<file path="config.mk">
export PLATFORM = ihp-sg13g2
export DESIGN_NAME = usr_param
export DESIGN_NICKNAME = d
export VERILOG_FILES = /design/src/rtl/usr_pkg.sv /design/src/rtl/usr_barrel.sv /design/src/rtl/usr_param.sv
export SDC_FILE = /design/constraint.sdc
export NUM_CORES = 1
export LEC_CHECK = 0
export BUFFER_PORTS_ARGS = -buffer_cell sg13g2_buf_2
export CORE_MARGIN = 24
export CORE_UTILIZATION = 40
export CTS_CLUSTER_DIAMETER = 30
export CTS_CLUSTER_SIZE = 5
export DETAILED_ROUTE_END_ITERATION = 7
export HOLD_SLACK_MARGIN = 0.03
export MAX_ROUTING_LAYER = Metal4
export PLACE_DENSITY = 0.66
export SLEW_MARGIN = 10
export SYNTH_ARGS = -nofsm -noshare
export SYNTH_HDL_FRONTEND = slang
export SYNTH_SLANG_ARGS = --single-unit
</file>
<file path="constraint.sdc">
create_clock -name clk -period 1.4 [get_ports clk]
set_clock_uncertainty 0.1 [all_clocks]
set_input_delay 0.28 -clock clk [delete_from_list [all_inputs] [get_ports clk]]
set_output_delay 0.28 -clock clk [all_outputs]
set_load 0.02 [all_outputs]
</file>
<file path="src/rtl/usr_pkg.sv">
// Shared definitions for the universal shift register.
// Holds the mode codes and the two-state sequencer encoding.
package usr_pkg;

    localparam logic [2:0] MODE_HOLD  = 3'b000;
    localparam logic [2:0] MODE_SHR   = 3'b001;
    localparam logic [2:0] MODE_SHL   = 3'b010;
    localparam logic [2:0] MODE_LOAD  = 3'b011;
    localparam logic [2:0] MODE_ROR   = 3'b100;
    localparam logic [2:0] MODE_ROL   = 3'b101;
    localparam logic [2:0] MODE_ASR   = 3'b110;
    localparam logic [2:0] MODE_BURST = 3'b111;

    typedef enum logic {
        ST_IDLE   = 1'b0,
        ST_STREAM = 1'b1
    } state_t;

endpackage

</file>
<file path="src/rtl/usr_barrel.sv">
// Combinational rotate-right, rotate-left and arithmetic-right-shift by amt.
// Ports: d (data), amt (shift amount) -> ror_q, rol_q, asr_q.
module usr_barrel
    import usr_pkg::*;
#(
    parameter int WIDTH = 8,
    parameter int AW    = $clog2(WIDTH)
) (
    input  logic [WIDTH-1:0] d,
    input  logic [AW-1:0]    amt,
    output logic [WIDTH-1:0] ror_q,
    output logic [WIDTH-1:0] rol_q,
    output logic [WIDTH-1:0] asr_q
);

    // Rotates wrap modulo WIDTH; only matters when WIDTH is not a power of two.
    logic [31:0] sh;

    assign sh = 32'(amt) % 32'(WIDTH);

    // Rotation via a doubled copy of the word: the window slides across it.
    assign ror_q = WIDTH'({d, d} >> sh);
    assign rol_q = WIDTH'(({d, d} << sh) >> WIDTH);

    // Shifting by WIDTH or more naturally yields all sign bits.
    assign asr_q = WIDTH'($signed(d) >>> amt);

endmodule

</file>
<file path="src/rtl/usr_param.sv">
// Parametrised universal shift register with a parallel-in serial-out burst.
// Ports: clk, rst (async active-low), en, mode, amt, sin_r, sin_l, par_in
//        -> q, sout (=q[0]), sout_valid (=busy), busy, done (1-cycle pulse).
module usr_param
    import usr_pkg::*;
#(
    parameter int               WIDTH     = 8,
    parameter logic [WIDTH-1:0] RESET_VAL = '0
) (
    input  logic                     clk,
    input  logic                     rst,
    input  logic                     en,
    input  logic [2:0]               mode,
    input  logic [$clog2(WIDTH)-1:0] amt,
    input  logic                     sin_r,
    input  logic                     sin_l,
    input  logic [WIDTH-1:0]         par_in,
    output logic [WIDTH-1:0]         q,
    output logic                     sout,
    output logic                     sout_valid,
    output logic                     busy,
    output logic                     done
);

    localparam int AW = $clog2(WIDTH);
    localparam int CW = $clog2(WIDTH) + 1;

    state_t           state, state_n;
    logic [CW-1:0]    cnt, cnt_n;
    logic [WIDTH-1:0] q_n;
    logic             done_n;

    logic [WIDTH-1:0] ror_q, rol_q, asr_q;

    usr_barrel #(
        .WIDTH (WIDTH),
        .AW    (AW)
    ) u_barrel (
        .d     (q),
        .amt   (amt),
        .ror_q (ror_q),
        .rol_q (rol_q),
        .asr_q (asr_q)
    );

    always_ff @(posedge clk or negedge rst) begin
        if (!rst) begin
            state <= ST_IDLE;
            cnt   <= '0;
            q     <= RESET_VAL;
            done  <= 1'b0;
        end else begin
            state <= state_n;
            cnt   <= cnt_n;
            q     <= q_n;
            done  <= done_n;
        end
    end

    always_comb begin
        state_n = state;
        cnt_n   = cnt;
        q_n     = q;
        done_n  = 1'b0;
        unique case (state)
            ST_IDLE: begin
                if (en) begin
                    unique case (mode)
                        MODE_HOLD:  q_n = q;
                        MODE_SHR:   q_n = {sin_r, q[WIDTH-1:1]};
                        MODE_SHL:   q_n = {q[WIDTH-2:0], sin_l};
                        MODE_LOAD:  q_n = par_in;
                        MODE_ROR:   q_n = ror_q;
                        MODE_ROL:   q_n = rol_q;
                        MODE_ASR:   q_n = asr_q;
                        MODE_BURST: begin
                            q_n     = par_in;
                            cnt_n   = '0;
                            state_n = ST_STREAM;
                        end
                        default:    q_n = q;
                    endcase
                end
            end
            ST_STREAM: begin
                // Commands are ignored; only reset can abort a burst.
                q_n   = {sin_r, q[WIDTH-1:1]};
                cnt_n = cnt + CW'(1);
                if (cnt == CW'(WIDTH - 1)) begin
                    state_n = ST_IDLE;
                    done_n  = 1'b1;
                end
            end
            default: state_n = ST_IDLE;
        endcase
    end

    assign busy       = (state == ST_STREAM);
    assign sout_valid = busy;
    assign sout       = q[0];

endmodule
</file>
==> results of run 1 <==
[synth_stat cells (all sizes together)]
library cell	instances	area, um^2
nand2	14	102
nand2b	7	68.9
mux4	4	152
or2	2	18.1
a22oi	11	119
nor2b	3	27.2
xnor2	1	14.5
nand3b	1	12.7
a21oi	14	132
nor4	1	10.9
nor2	22	163
nor3	11	122
nand4	2	21.8
buf	19	334
mux2	17	316
nand3	9	81.6
inv	15	83.5
a221oi	15	218
xor2	1	14.5
a21o	4	50.8
and3	1	12.7
dfrbpq	14	686
o21ai	19	172
and2	5	45.4
[worst max path at each step]
stage	slack [ns]	start	end	cells after the start
finish	0.12	q[7]	q[7]	6
global route	0.008	q[7]	q[7]	6
CTS	0.08	q[5]	q[7]	6
detailed placement	-0.02	amt[1]	q[7]	8
global placement	0.008	amt[1]	q[7]	8
floorplan	0.15	amt[1]	q[6]	8
[kinds of logic (layout without fill, tap and decap cells)]
family | after synthesis | in the layout
flip-flops | 14 | 14
AND/OR/NAND/NOR | 78 | 78
XOR/XNOR | 2 | 2
AO/OA/AOI/OAI | 63 | 63
multiplexers | 21 | 21
buffers and inverters | 34 | 90
[through the flow]
| stage | TNS [ns] | instance area (um^2) |
|---|---|---|
| 4_1_cts | 0 | 3350 |
| 6_report | 0 | 3350 |
| 3_5_place_dp | -0.0363 | 3310 |
| 5_1_grt | 0 | 3350 |
| 2_1_floorplan | 0 | 2980 |
| 3_3_place_gp | 0 | 3310 |
[sequential cells by signal, indices dropped and copies added (netlist names)]
register,count
busy,1
q,8
cnt,4
done,1
[worst reg2reg max path, stage delays in order (launching register included)]
cell	delay, ns
dfrbpq_1	0.31
nand2b_1	0.12
o21ai_1	0.09
mux2_1	0.14
a22oi_1	0.10
mux2_1	0.15
a221oi_1	0.14
[timing repair]
item,4_1_cts,5_1_grt
endpoints found under the setup margin,0,1
endpoints found under the hold margin,0,0
resized for setup,0,1
[report_power, final]
group	switching (W)	internal, W	total (W)
logic	0.000657	0.000531	0.00119
registers	0.000193	0.000796	0.000989
clock network	0.0000779	0.0000791	0.000157
[layout by cell type, fill, tap and decap left out, types with 2 or more instances in the layout]
| cell | count |
|---|---|
| a21o_1 | 4 |
| a22oi_1 | 11 |
| buf_1 | 30 |
| or2_1 | 2 |
| buf_4 | 4 |
| buf_2 | 37 |
| nand3_1 | 9 |
| buf_8 | 4 |
| dfrbpq_1 | 13 |
| nor2_1 | 21 |
| mux2_1 | 13 |
| a21oi_1 | 13 |
| nor3_2 | 3 |
| o21ai_1 | 19 |
| nand2b_1 | 6 |
| nor3_1 | 8 |
| mux4_1 | 4 |
| nand2_1 | 14 |
| and2_1 | 5 |
| nand4_1 | 2 |
| inv_1 | 14 |
| nor2b_1 | 3 |
| a221oi_1 | 15 |
| mux2_2 | 4 |
[cell type report]
type | instances | area share [%]
inverter | 15 | 2.49
sequential | 14 | 20.5
clock buffer | 3 | 1.30
timing repair buffer | 72 | 19.8
multi-input combinational | 164 | 56.0
[routing by layer]
metal / share of wire, % / global-route usage, % / vias to the layer above
Metal5: 0 / - / -
Metal4: 0.78 / 0 / 0
Metal3: 45 / 9.14 / 20
Metal2: 54 / 13.0 / 783
Metal1: - / - / 898
==> flow_summary_export.csv, run 1 <==
group,metric,value,unit
timing,finalCritPeriodShare,91.6,%
grt,track_usage,7.53,%
critical_path,startpoint_type,"flop",
drt,drc,0,
grt,grt_pass1_vias,1814,
logic_synthesis,synth_area,2980,um^2
placed_design,port_buffers,30,
clocking,postCtsSetupBuffers,0,
floorplanning,core_area,7150,um^2
timing,fin_crit,1.28,ns
logic_synthesis,ys_warn_count,1,
floorplanning,die_x,134,um
logic_synthesis,synthCells,212,
worst_hold_path,holdPathStages,1,
floorplanning,num_tap_cells,0,
layout,fin_nets,289,
logic_synthesis,ys_types,34,
layout,instances_no_fill,268,
logic_synthesis,synth_nets,231,
critical_path,crit_top_cell,"mux2_1",
layout,fill_cells,445,
timing,rsz0062_at_grt,"false",
power,power.leakage,254,nW
critical_path,reg2reg_from,"q[7]",
placed_design,pre_cts_ws,-0.0246,ns
timing,setup_viol,0,
layout,antennaDiodeCount,0,
drt,drt_iter0_drc,93,
outcome,status,"finished, final reports clean",
clocking,h-tree-depth,1,
drt,wl_metal3,3.21,mm
critical_path,crit_path_cell_trace,"nand2b_1 -> o21ai_1 -> mux2_1 -> a22oi_1 -> mux2_1 -> a221oi_1",
logic_synthesis,syn_area_per_cell,14.1,um^2
placed_design,place_hpwl,5.93,mm
critical_path,r2r-end,"q[7]",
timing,tightestPinTransition,0.219,ns
critical_path,critical_path_class,"flop to flop",
clocking,cts_max_path_buffers,2,
clocking,clkTransAtPathRegs,0.04,ns
placed_design,place_inst,265,
logic_synthesis,synth-seq-cells,14,
grt,grt_max_degree,9,
timing,drv_fanout,0,
clocking,root_buffer,"buf_4",
drt,avgRoutedWirePerCell,26.4,um
critical_path,rrSetupSlack,0.12,ns
power,power_density,696,nW/um^2
logic_synthesis,synth-xor-area-share,0.975,%
worst_hold_path,min_to,"done",
logic_synthesis,synth-seq-area-share,23.0,%
floorplanning,die_h,134,um
drt,routed-wl-metal4,55,um
floorplanning,dieArea,18000,um^2
clocking,clock_latency,0.17,ns
layout,seq_area,688,um^2
placed_design,gp_congestion,0.607,
timing,clock.fmax,780,MHz
floorplanning,std_cell_rows,22,
timing,fin_worst_hold_slack,0.195,ns
critical_path,max_stage_delay,0.31,ns
logic_synthesis,synth-compound-area-share,23.3,%
layout,drive_gt1_share,21.3,%
critical_path,cpMaxStageDelayCell,"dfrbpq_1",
critical_path,crit_arrival,1.21,ns
run,maxCapViolCount,0,
power,vdd_drop_max,7.17,mV
drt,drt_first_pass_iters,4,
critical_path,worst-path-buf-inv,0,
layout,synthToLayoutAreaGrowth,12.5,%
critical_path,end_kind,"flop",
drt,drtAntennaViolNets,0,
drt,drt-vias-per-instance,6.35,
power,power.total,0.00233,W
critical_path,rr_worst_depth,6,
logic_synthesis,yosys.area_share.simple,23.0,%
grt,overflow,0,
layout,multi_input_area,1880,um^2
worst_hold_path,hold_path_class,"flop to flop",
floorplanning,io_pins,31,
drt,routed_wl,7.08,mm
worst_hold_path,hp-start,"cnt[3]",
clocking,clock_sinks,14,
grt,grt_antenna_before_repair,0,
critical_path,worstPathMaxFanout,8,
timing,relSlewSlack,91.2,%
drt,wl_metal2,3.81,mm
clocking,tritoncts,"built",
layout,post-route-util,46.9,%
timing,slew_violations,0,
logic_synthesis,synthMuxAreaShare,15.7,%
timing,fin_ws,0.118,ns
clocking,holdBufCountCts,0,
drt,vias,1701,
clocking,cts_buffers,3,
critical_path,path_delay_family,"compound AO/OA/AOI/OAI gates",
logic_synthesis,synth_comb_area_leader,"compound AO/OA/AOI/OAI gates",
critical_path,required,1.33,ns
timing,hold_violations,0,
grt,grt_pass1_wl,11.3,mm
floorplanning,initial_core_util,41.7,%
Power figures use the tool's default switching activity.
==> run 2, diff against run 1 <==
--- a/config.mk
+++ b/config.mk
@@ -7,14 +7,14 @@
 export LEC_CHECK = 0
 export BUFFER_PORTS_ARGS = -buffer_cell sg13g2_buf_2
 export CORE_MARGIN = 24
-export CORE_UTILIZATION = 40
+export CORE_UTILIZATION = 45
 export CTS_CLUSTER_DIAMETER = 30
 export CTS_CLUSTER_SIZE = 5
 export DETAILED_ROUTE_END_ITERATION = 7
 export HOLD_SLACK_MARGIN = 0.03
 export MAX_ROUTING_LAYER = Metal4
-export PLACE_DENSITY = 0.66
-export SLEW_MARGIN = 10
+export PLACE_DENSITY = 0.72
+export SLEW_MARGIN = 20
 export SYNTH_ARGS = -nofsm -noshare
 export SYNTH_HDL_FRONTEND = slang
 export SYNTH_SLANG_ARGS = --single-unit
==> run 2 against run 1 <==
- largest cell class unchanged
- clock power increased by 3%
- critical path type unchanged
- worst setup slack improved by 0.013 ns
- worst hold slack got worse by 0.0098 ns
- flip-flop and latch count unchanged
- cell count increased by 3.0%
- final area increased by 1.3%
- non-clock buffer count increased by 8
- global-route usage increased by 0.86 points
==> flow_summary_export.csv, run 2 (synthesized netlist as in run 1, its figures left out) <==
group,metric,value,unit
worst_hold_path,hold_path_class,"input pin to flop",
critical_path,required,1.33,ns
clocking,cts_max_path_buffers,2,
layout,instances_no_fill,276,
layout,drive_gt1_share,20.7,%
floorplanning,die_h,129,um
layout,synthToLayoutAreaGrowth,14.0,%
critical_path,path_delay_family,"flip-flops",
grt,grt_antenna_before_repair,0,
layout,antennaDiodeCount,0,
power,p_int,0.00142,W
clocking,clkTransAtPathRegs,0.05,ns
clocking,root_buffer,"buf_4",
critical_path,rrSetupSlack,0.13,ns
timing,clock.fmax,788,MHz
critical_path,r2r-end,"q[2]",
placed_design,gp_congestion,0.620,
power,p_clk_share,6.9,%
timing,finalCritPeriodShare,90.6,%
layout,largestRegisters,"q: 8 flops, cnt: 4 flops",
layout,largest_register_ffs,8,
critical_path,max_stage_delay,0.25,ns
floorplanning,num_tap_cells,0,
critical_path,startpoint_type,"flop",
critical_path,cp-startpoint,"q[2]",
timing,tightestPinTransition,0.209,ns
timing,rsz0062_at_grt,"false",
timing,slew_violations,0,
placed_design,place_inst,273,
floorplanning,initial_core_util,48.6,%
critical_path,cpMaxStageDelayCell,"dfrbpq_1",
critical_path,cp_num_cells,5,
timing,drv_fanout,0,
grt,grt_pass1_wl,11.4,mm
floorplanning,dieArea,16700,um^2
layout,seq_area,688,um^2
clocking,tritoncts,"built",
floorplanning,die_x,129,um
critical_path,end_kind,"flop",
power,power_switching,0.000926,W
power,power_density,690,nW/um^2
outcome,status,"finished, final reports clean",
clocking,cts.repair.resized,0,
timing,fin_crit,1.27,ns
critical_path,rr_worst_depth,5,
clocking,h-tree-depth,1,
layout,layout_common_cells,"buf_2 (38), buf_1 (38), nor2_1 (21)",
floorplanning,std_cell_rows,20,
drt,drtAntennaViolNets,0,
critical_path,critical_path_class,"flop to flop",
placed_design,placed_cell_area,3350,um^2
critical_path,crit_arrival,1.20,ns
critical_path,cp-endpoint,"q[2]",
drt,avgRoutedWirePerCell,25.9,um
critical_path,worstPathMaxFanout,6,
layout,multi_input_area,1880,um^2
power,pwr-share-comb,53.0,%
critical_path,crit_path_cell_trace,"buf_1 -> mux4_1 -> or2_1 -> nand3_1 -> a221oi_1",
power,vdd_drop_max,5.78,mV
critical_path,worst-path-buf-inv,1,
power,p_seq_share,40.1,%
timing,hold_violations,0,
grt,overflow,0,
layout,fill_cells,373,
drt,drc,0,
drt,vias,1826,
floorplanning,core_area,6130,um^2
layout,top_register,"q",
clocking,clock_latency,0.18,ns
clocking,holdBufCountCts,0,
timing,relSlewSlack,91.7,%
layout,fin_area,3400,um^2
grt,grt_pass1_vias,1788,
drt,drt-vias-per-instance,6.62,
grt,grt_max_degree,9,
critical_path,reg2reg_from,"q[2]",
clocking,clock_sinks,14,
floorplanning,io_pins,31,
grt,track_usage,8.39,%
power,power.leakage,186,nW
power,switching_share,39.5,%
drt,drt_iter0_drc,156,
clocking,postCtsSetupBuffers,0,
drt,routed_wl,7.15,mm
drt,drt_first_pass_iters,4,
run,maxCapViolCount,0,
timing,setup_viol,0,
clocking,cts_buffers,3,
placed_design,place_hpwl,6.02,mm
layout,fin_nets,297,
placed_design,port_buffers,30,
==> run 2: changes by cell type in the layout (fill, tap and decap cells not counted) <==
| cell | before | now |
|---|---|---|
| buf_1 | 30 | 38 |
| buf_2 | 37 | 38 |
| buf_8 | 4 | 3 |
==> run 2: worst min path at each step <==
stage	startpoint	end	slack, ns	depth (start not counted)
4_1_cts	sin_r	q[7]	0.18	3
6_report	sin_r	q[7]	0.19	3
3_5_place_dp	cnt[3]	done	0.19	1
2_1_floorplan	cnt[3]	done	0.17	1
5_1_grt	sin_r	q[7]	0.19	3
3_3_place_gp	cnt[3]	done	0.18	1
==> run 2: worst reg2reg max path, stage by stage (launching register included) <==
cell and delay, ns:
dfrbpq_1 0.25, buf_1 0.17, mux4_1 0.23, or2_1 0.09, nand3_1 0.11, a221oi_1 0.18
==> run 2: routing by layer <==
layer	part of all wire (%)	GRT usage, %	wire length, um	vias up
Metal5	0	-	0	-
Metal4	6.0	0	426	0
Metal3	45	9.58	3240	67
Metal2	49	15.2	3480	842
Metal1	-	-	-	917
==> run 2: area by class of cell <==
cell class	count	share of cell area [%]
multi-input combinational	164	55.2
inverter	15	2.46
timing repair buffer	80	20.8
clock buffer	3	1.28
sequential	14	20.2
==> run 2: stage by stage <==
stage | power [W] | util [%] | worst slack, ns | hold slack, ns | TNS, ns
after CTS | 0.00235 | 55.4 | 0.116 | 0.175 | 0
after global placement | 0.00217 | 54.6 | -0.0152 | 0.180 | -0.0215
after floorplan | 0.00180 | - | 0.147 | 0.171 | 0
after global routing | 0.00252 | 55.4 | 0.0210 | 0.192 | 0
final | 0.00234 | 55.4 | 0.131 | 0.185 | 0
after detailed placement | 0.00218 | 54.6 | -0.0328 | 0.188 | -0.0614
==> run 2: power groups by stage <==
stage	combinational, W	sequential [W]	clock (W)
after CTS	0.00124	0.000940	0.000166
after detailed placement	0.00123	0.000948	0
after global placement	0.00123	0.000942	0
after floorplan	0.000819	0.000984	0
final	0.00124	0.000940	0.000161
after global routing	0.00138	0.000967	0.000177
==> run 3, diff against run 2 <==
--- a/config.mk
+++ b/config.mk
@@ -5,6 +5,7 @@
 export SDC_FILE = /design/constraint.sdc
 export NUM_CORES = 1
 export LEC_CHECK = 0
+export ABC_AREA = 1
 export BUFFER_PORTS_ARGS = -buffer_cell sg13g2_buf_2
 export CORE_MARGIN = 24
 export CORE_UTILIZATION = 45
@@ -13,7 +14,7 @@
 export DETAILED_ROUTE_END_ITERATION = 7
 export HOLD_SLACK_MARGIN = 0.03
 export MAX_ROUTING_LAYER = Metal4
-export PLACE_DENSITY = 0.72
+export PLACE_DENSITY = 0.73
 export SLEW_MARGIN = 20
 export SYNTH_ARGS = -nofsm -noshare
 export SYNTH_HDL_FRONTEND = slang
==> run 3 against run 2 <==
- sequential share of layout area increased by 2.5 points
- critical path depth up 5
- combinational power down 22%
- worst hold slack better by 0.0064 ns
- register-to-register slack improved by 0.05 ns
- worst setup slack better by 0.054 ns
- global-route usage decreased by 0.59 points
- critical path type unchanged
- largest power group unchanged
==> flow_summary_export.csv, run 3 <==
group,metric,value,unit
clocking,h-tree-depth,1,
power,power_switching,0.000847,W
clocking,cts_buffers,3,
timing,drv_fanout,0,
logic_synthesis,ys_warn_count,1,
logic_synthesis,synth_area_leaders,"dfrbpq_1 (26%), nand3_1 (18%), nand2_1 (18%)",
floorplanning,die_h,125,um
timing,tightestPinTransition,0.269,ns
outcome,status,"finished, final reports clean",
floorplanning,initial_core_util,48.3,%
drt,drt_first_pass_iters,4,
drt,routed_wl,6.17,mm
layout,fin_nets,306,
placed_design,place_hpwl,5.27,mm
worst_hold_path,min_to,"done",
critical_path,cpMaxStageDelayCell,"dfrbpq_1",
grt,overflow,0,
critical_path,worstPathMaxFanout,6,
power,p_seq_share,46.2,%
critical_path,crit_top_cell,"nand2_1",
critical_path,end_kind,"flop",
power,p_clk_share,7.4,%
critical_path,startpoint_type,"flop",
drt,drt_iter0_drc,82,
floorplanning,std_cell_rows,19,
grt,grt_antenna_before_repair,0,
logic_synthesis,synthCells,242,
timing,fin_setup_tns,0,ns
critical_path,r2r-end,"q[2]",
worst_hold_path,holdPathStages,1,
logic_synthesis,synth-seq-cells,14,
critical_path,worst-path-buf-inv,0,
layout,antennaDiodeCount,0,
drt,drtAntennaViolNets,0,
floorplanning,die_x,125,um
clocking,cts_max_path_buffers,2,
timing,clock.fmax,823,MHz
critical_path,rrSetupSlack,0.19,ns
critical_path,required,1.34,ns
placed_design,gp_congestion,0.615,
critical_path,reg2reg_from,"q[7]",
drt,drc,0,
timing,slew_violations,0,
drt,wl_metal3,2.94,mm
grt,grt_pass1_vias,1717,
logic_synthesis,yosys.cell_count.top_type,"nand2_1",
power,switching_share,40.6,%
critical_path,rr_worst_depth,10,
critical_path,path_delay_family,"simple AND/OR/NAND/NOR gates",
floorplanning,num_tap_cells,0,
layout,largest_register_ffs,8,
worst_hold_path,hold_path_class,"flop to flop",
timing,fin_worst_hold_slack,0.192,ns
clocking,clkTransAtPathRegs,0.05,ns
timing,relSlewSlack,89.3,%
power,power.leakage,165,nW
drt,routed-wl-metal4,197,um
drt,avgRoutedWirePerCell,21.6,um
timing,rsz0062_at_grt,"false",
placed_design,port_buffers,30,
power,power_density,692,nW/um^2
critical_path,crit_arrival,1.16,ns
layout,layout_common_cells,"nand2_1 (66), nand3_1 (53), buf_2 (33)",
critical_path,critical_path_class,"flop to flop",
logic_synthesis,synth_commonest_cells,"nand2_1 (66), nand3_1 (53), a21oi_1 (21), nor2_1 (21), dfrbpq_1 (14)",
timing,fin_crit,1.21,ns
logic_synthesis,synth-seq-area-share,25.8,%
layout,largestRegisters,"q: 8 flops, cnt: 4 flops",
timing,hold_violations,0,
clocking,clock_sinks,14,
grt,grt_max_degree,9,
layout,top_register,"q",
power,p_int,0.00124,W
layout,synthToLayoutAreaGrowth,13.2,%
power,vdd_drop_max,7.61,mV
floorplanning,dieArea,15600,um^2
floorplanning,core_area,5520,um^2
run,maxCapViolCount,0,
logic_synthesis,synth_area_leader_cell,"dfrbpq_1",
logic_synthesis,synth_area,2660,um^2
drt,wl_metal2,3.03,mm
logic_synthesis,syn_area_per_cell,11.0,um^2
clocking,clock_latency,0.17,ns
clocking,holdBufCountCts,0,
clocking,cts.repair.resized,0,
logic_synthesis,synth_nets,261,
clocking,postCtsSetupBuffers,0,
logic_synthesis,synth-main-ff-cell,"dfrbpq_1",
logic_synthesis,yosys.area.top_type_share,25.8,%
critical_path,max_stage_delay,0.27,ns
timing,setup_viol,0,
clocking,root_buffer,"buf_4",
logic_synthesis,ys_types,25,
grt,track_usage,7.81,%
grt,grt_pass1_wl,10.3,mm
layout,final_common_cell,"nand2_1",
drt,vias,1685,
layout,drive_gt1_share,19.3,%
drt,drt-vias-per-instance,5.91,
floorplanning,io_pins,31,
timing,finalCritPeriodShare,86.8,%
power,pwr-share-comb,46.5,%
critical_path,crit_path_cell_trace,"nand2_1 -> nand2_1 -> nand2_1 -> nand2_1 -> nand2b_1 -> nand2_1 -> nand2_1 -> nand3_1 -> nand2_1 -> a21oi_1",
clocking,tritoncts,"built",
worst_hold_path,hp-start,"cnt[3]",
==> run 3: changes by cell type after synthesis, moves of 5 or more <==
cell / delta
buf_8: -5
a21oi_1: +8
a221oi_1: -14
nand3_1: +44
mux2_1: -13
nand2_1: +52
o21ai_1: -10
nor3_1: -7
==> run 3: routing by layer <==
metal / part of all wire (%) / vias up / GRT usage [%]
Metal1: - / 909 / -
Metal2: 49 / 741 / 13.6
Metal3: 48 / 35 / 9.38
Metal4: 3.2 / 0 / 0
Metal5: 0 / - / -
==> run 3: metrics by stage <==
step	power [W]	std cells	cell area [um^2]	utilization, %	setup slack, ns
after floorplan	0.00158	242	2660	-	0.286
after global placement	0.00193	282	2970	53.8	0.0396
after detailed placement	0.00195	282	2970	53.8	0.0497
after CTS	0.00211	285	3010	54.6	0.173
after global routing	0.00226	285	3010	54.6	0.0258
final	0.00209	285	3010	54.6	0.185
==> run 3: cells by family (layout without fill, tap and decap cells) <==
family,count (synthesis),count (layout),share of synthesized area [%]
and+or+nand+nor,157,157,48.6
AOI/OAI and AO/OA,42,42,15.8
buffers and inverters,29,72,9.82
DFF,14,14,25.8
==> run 3: area by class of cell <==
type	instances	area (um^2)
Timing Repair Buffer	49	432
Multi-Input combinational cell	199	1710
Fill cell	354	2500
Sequential cell	14	686
Clock buffer	3	43.5
Inverter	20	136
==> run 3: power groups by stage <==
stage	sequential [W]	clock [W]	combinational, W
after floorplan	0.000997	0	0.000579
after global placement	0.000978	0	0.000957
after detailed placement	0.000977	0	0.000974
after CTS	0.000971	0.000160	0.000977
after global routing	0.000991	0.000173	0.00110
final	0.000963	0.000154	0.000969
==> run 3: worst register-to-register path: stages, from the launching register on <==
cell and delay, ns:
dfrbpq_1 0.27, nand2_1 0.15, nand2_1 0.07, nand2_1 0.08, nand2_1 0.06, nand2b_1 0.07, nand2_1 0.04, nand2_1 0.05
nand3_1 0.04, nand2_1 0.06, a21oi_1 0.10
==> run 3: how the worst max path moves through the flow <==
stage,start,to,slack (ns),cells past startpoint
6_report,q[7],q[2],0.19,10
3_3_place_gp,mode[2],q[7],0.04,11
2_1_floorplan,amt[0],q[5],0.29,12
3_5_place_dp,mode[2],q[5],0.05,13
5_1_grt,q[7],q[6],0.03,10
4_1_cts,q[7],q[2],0.17,10
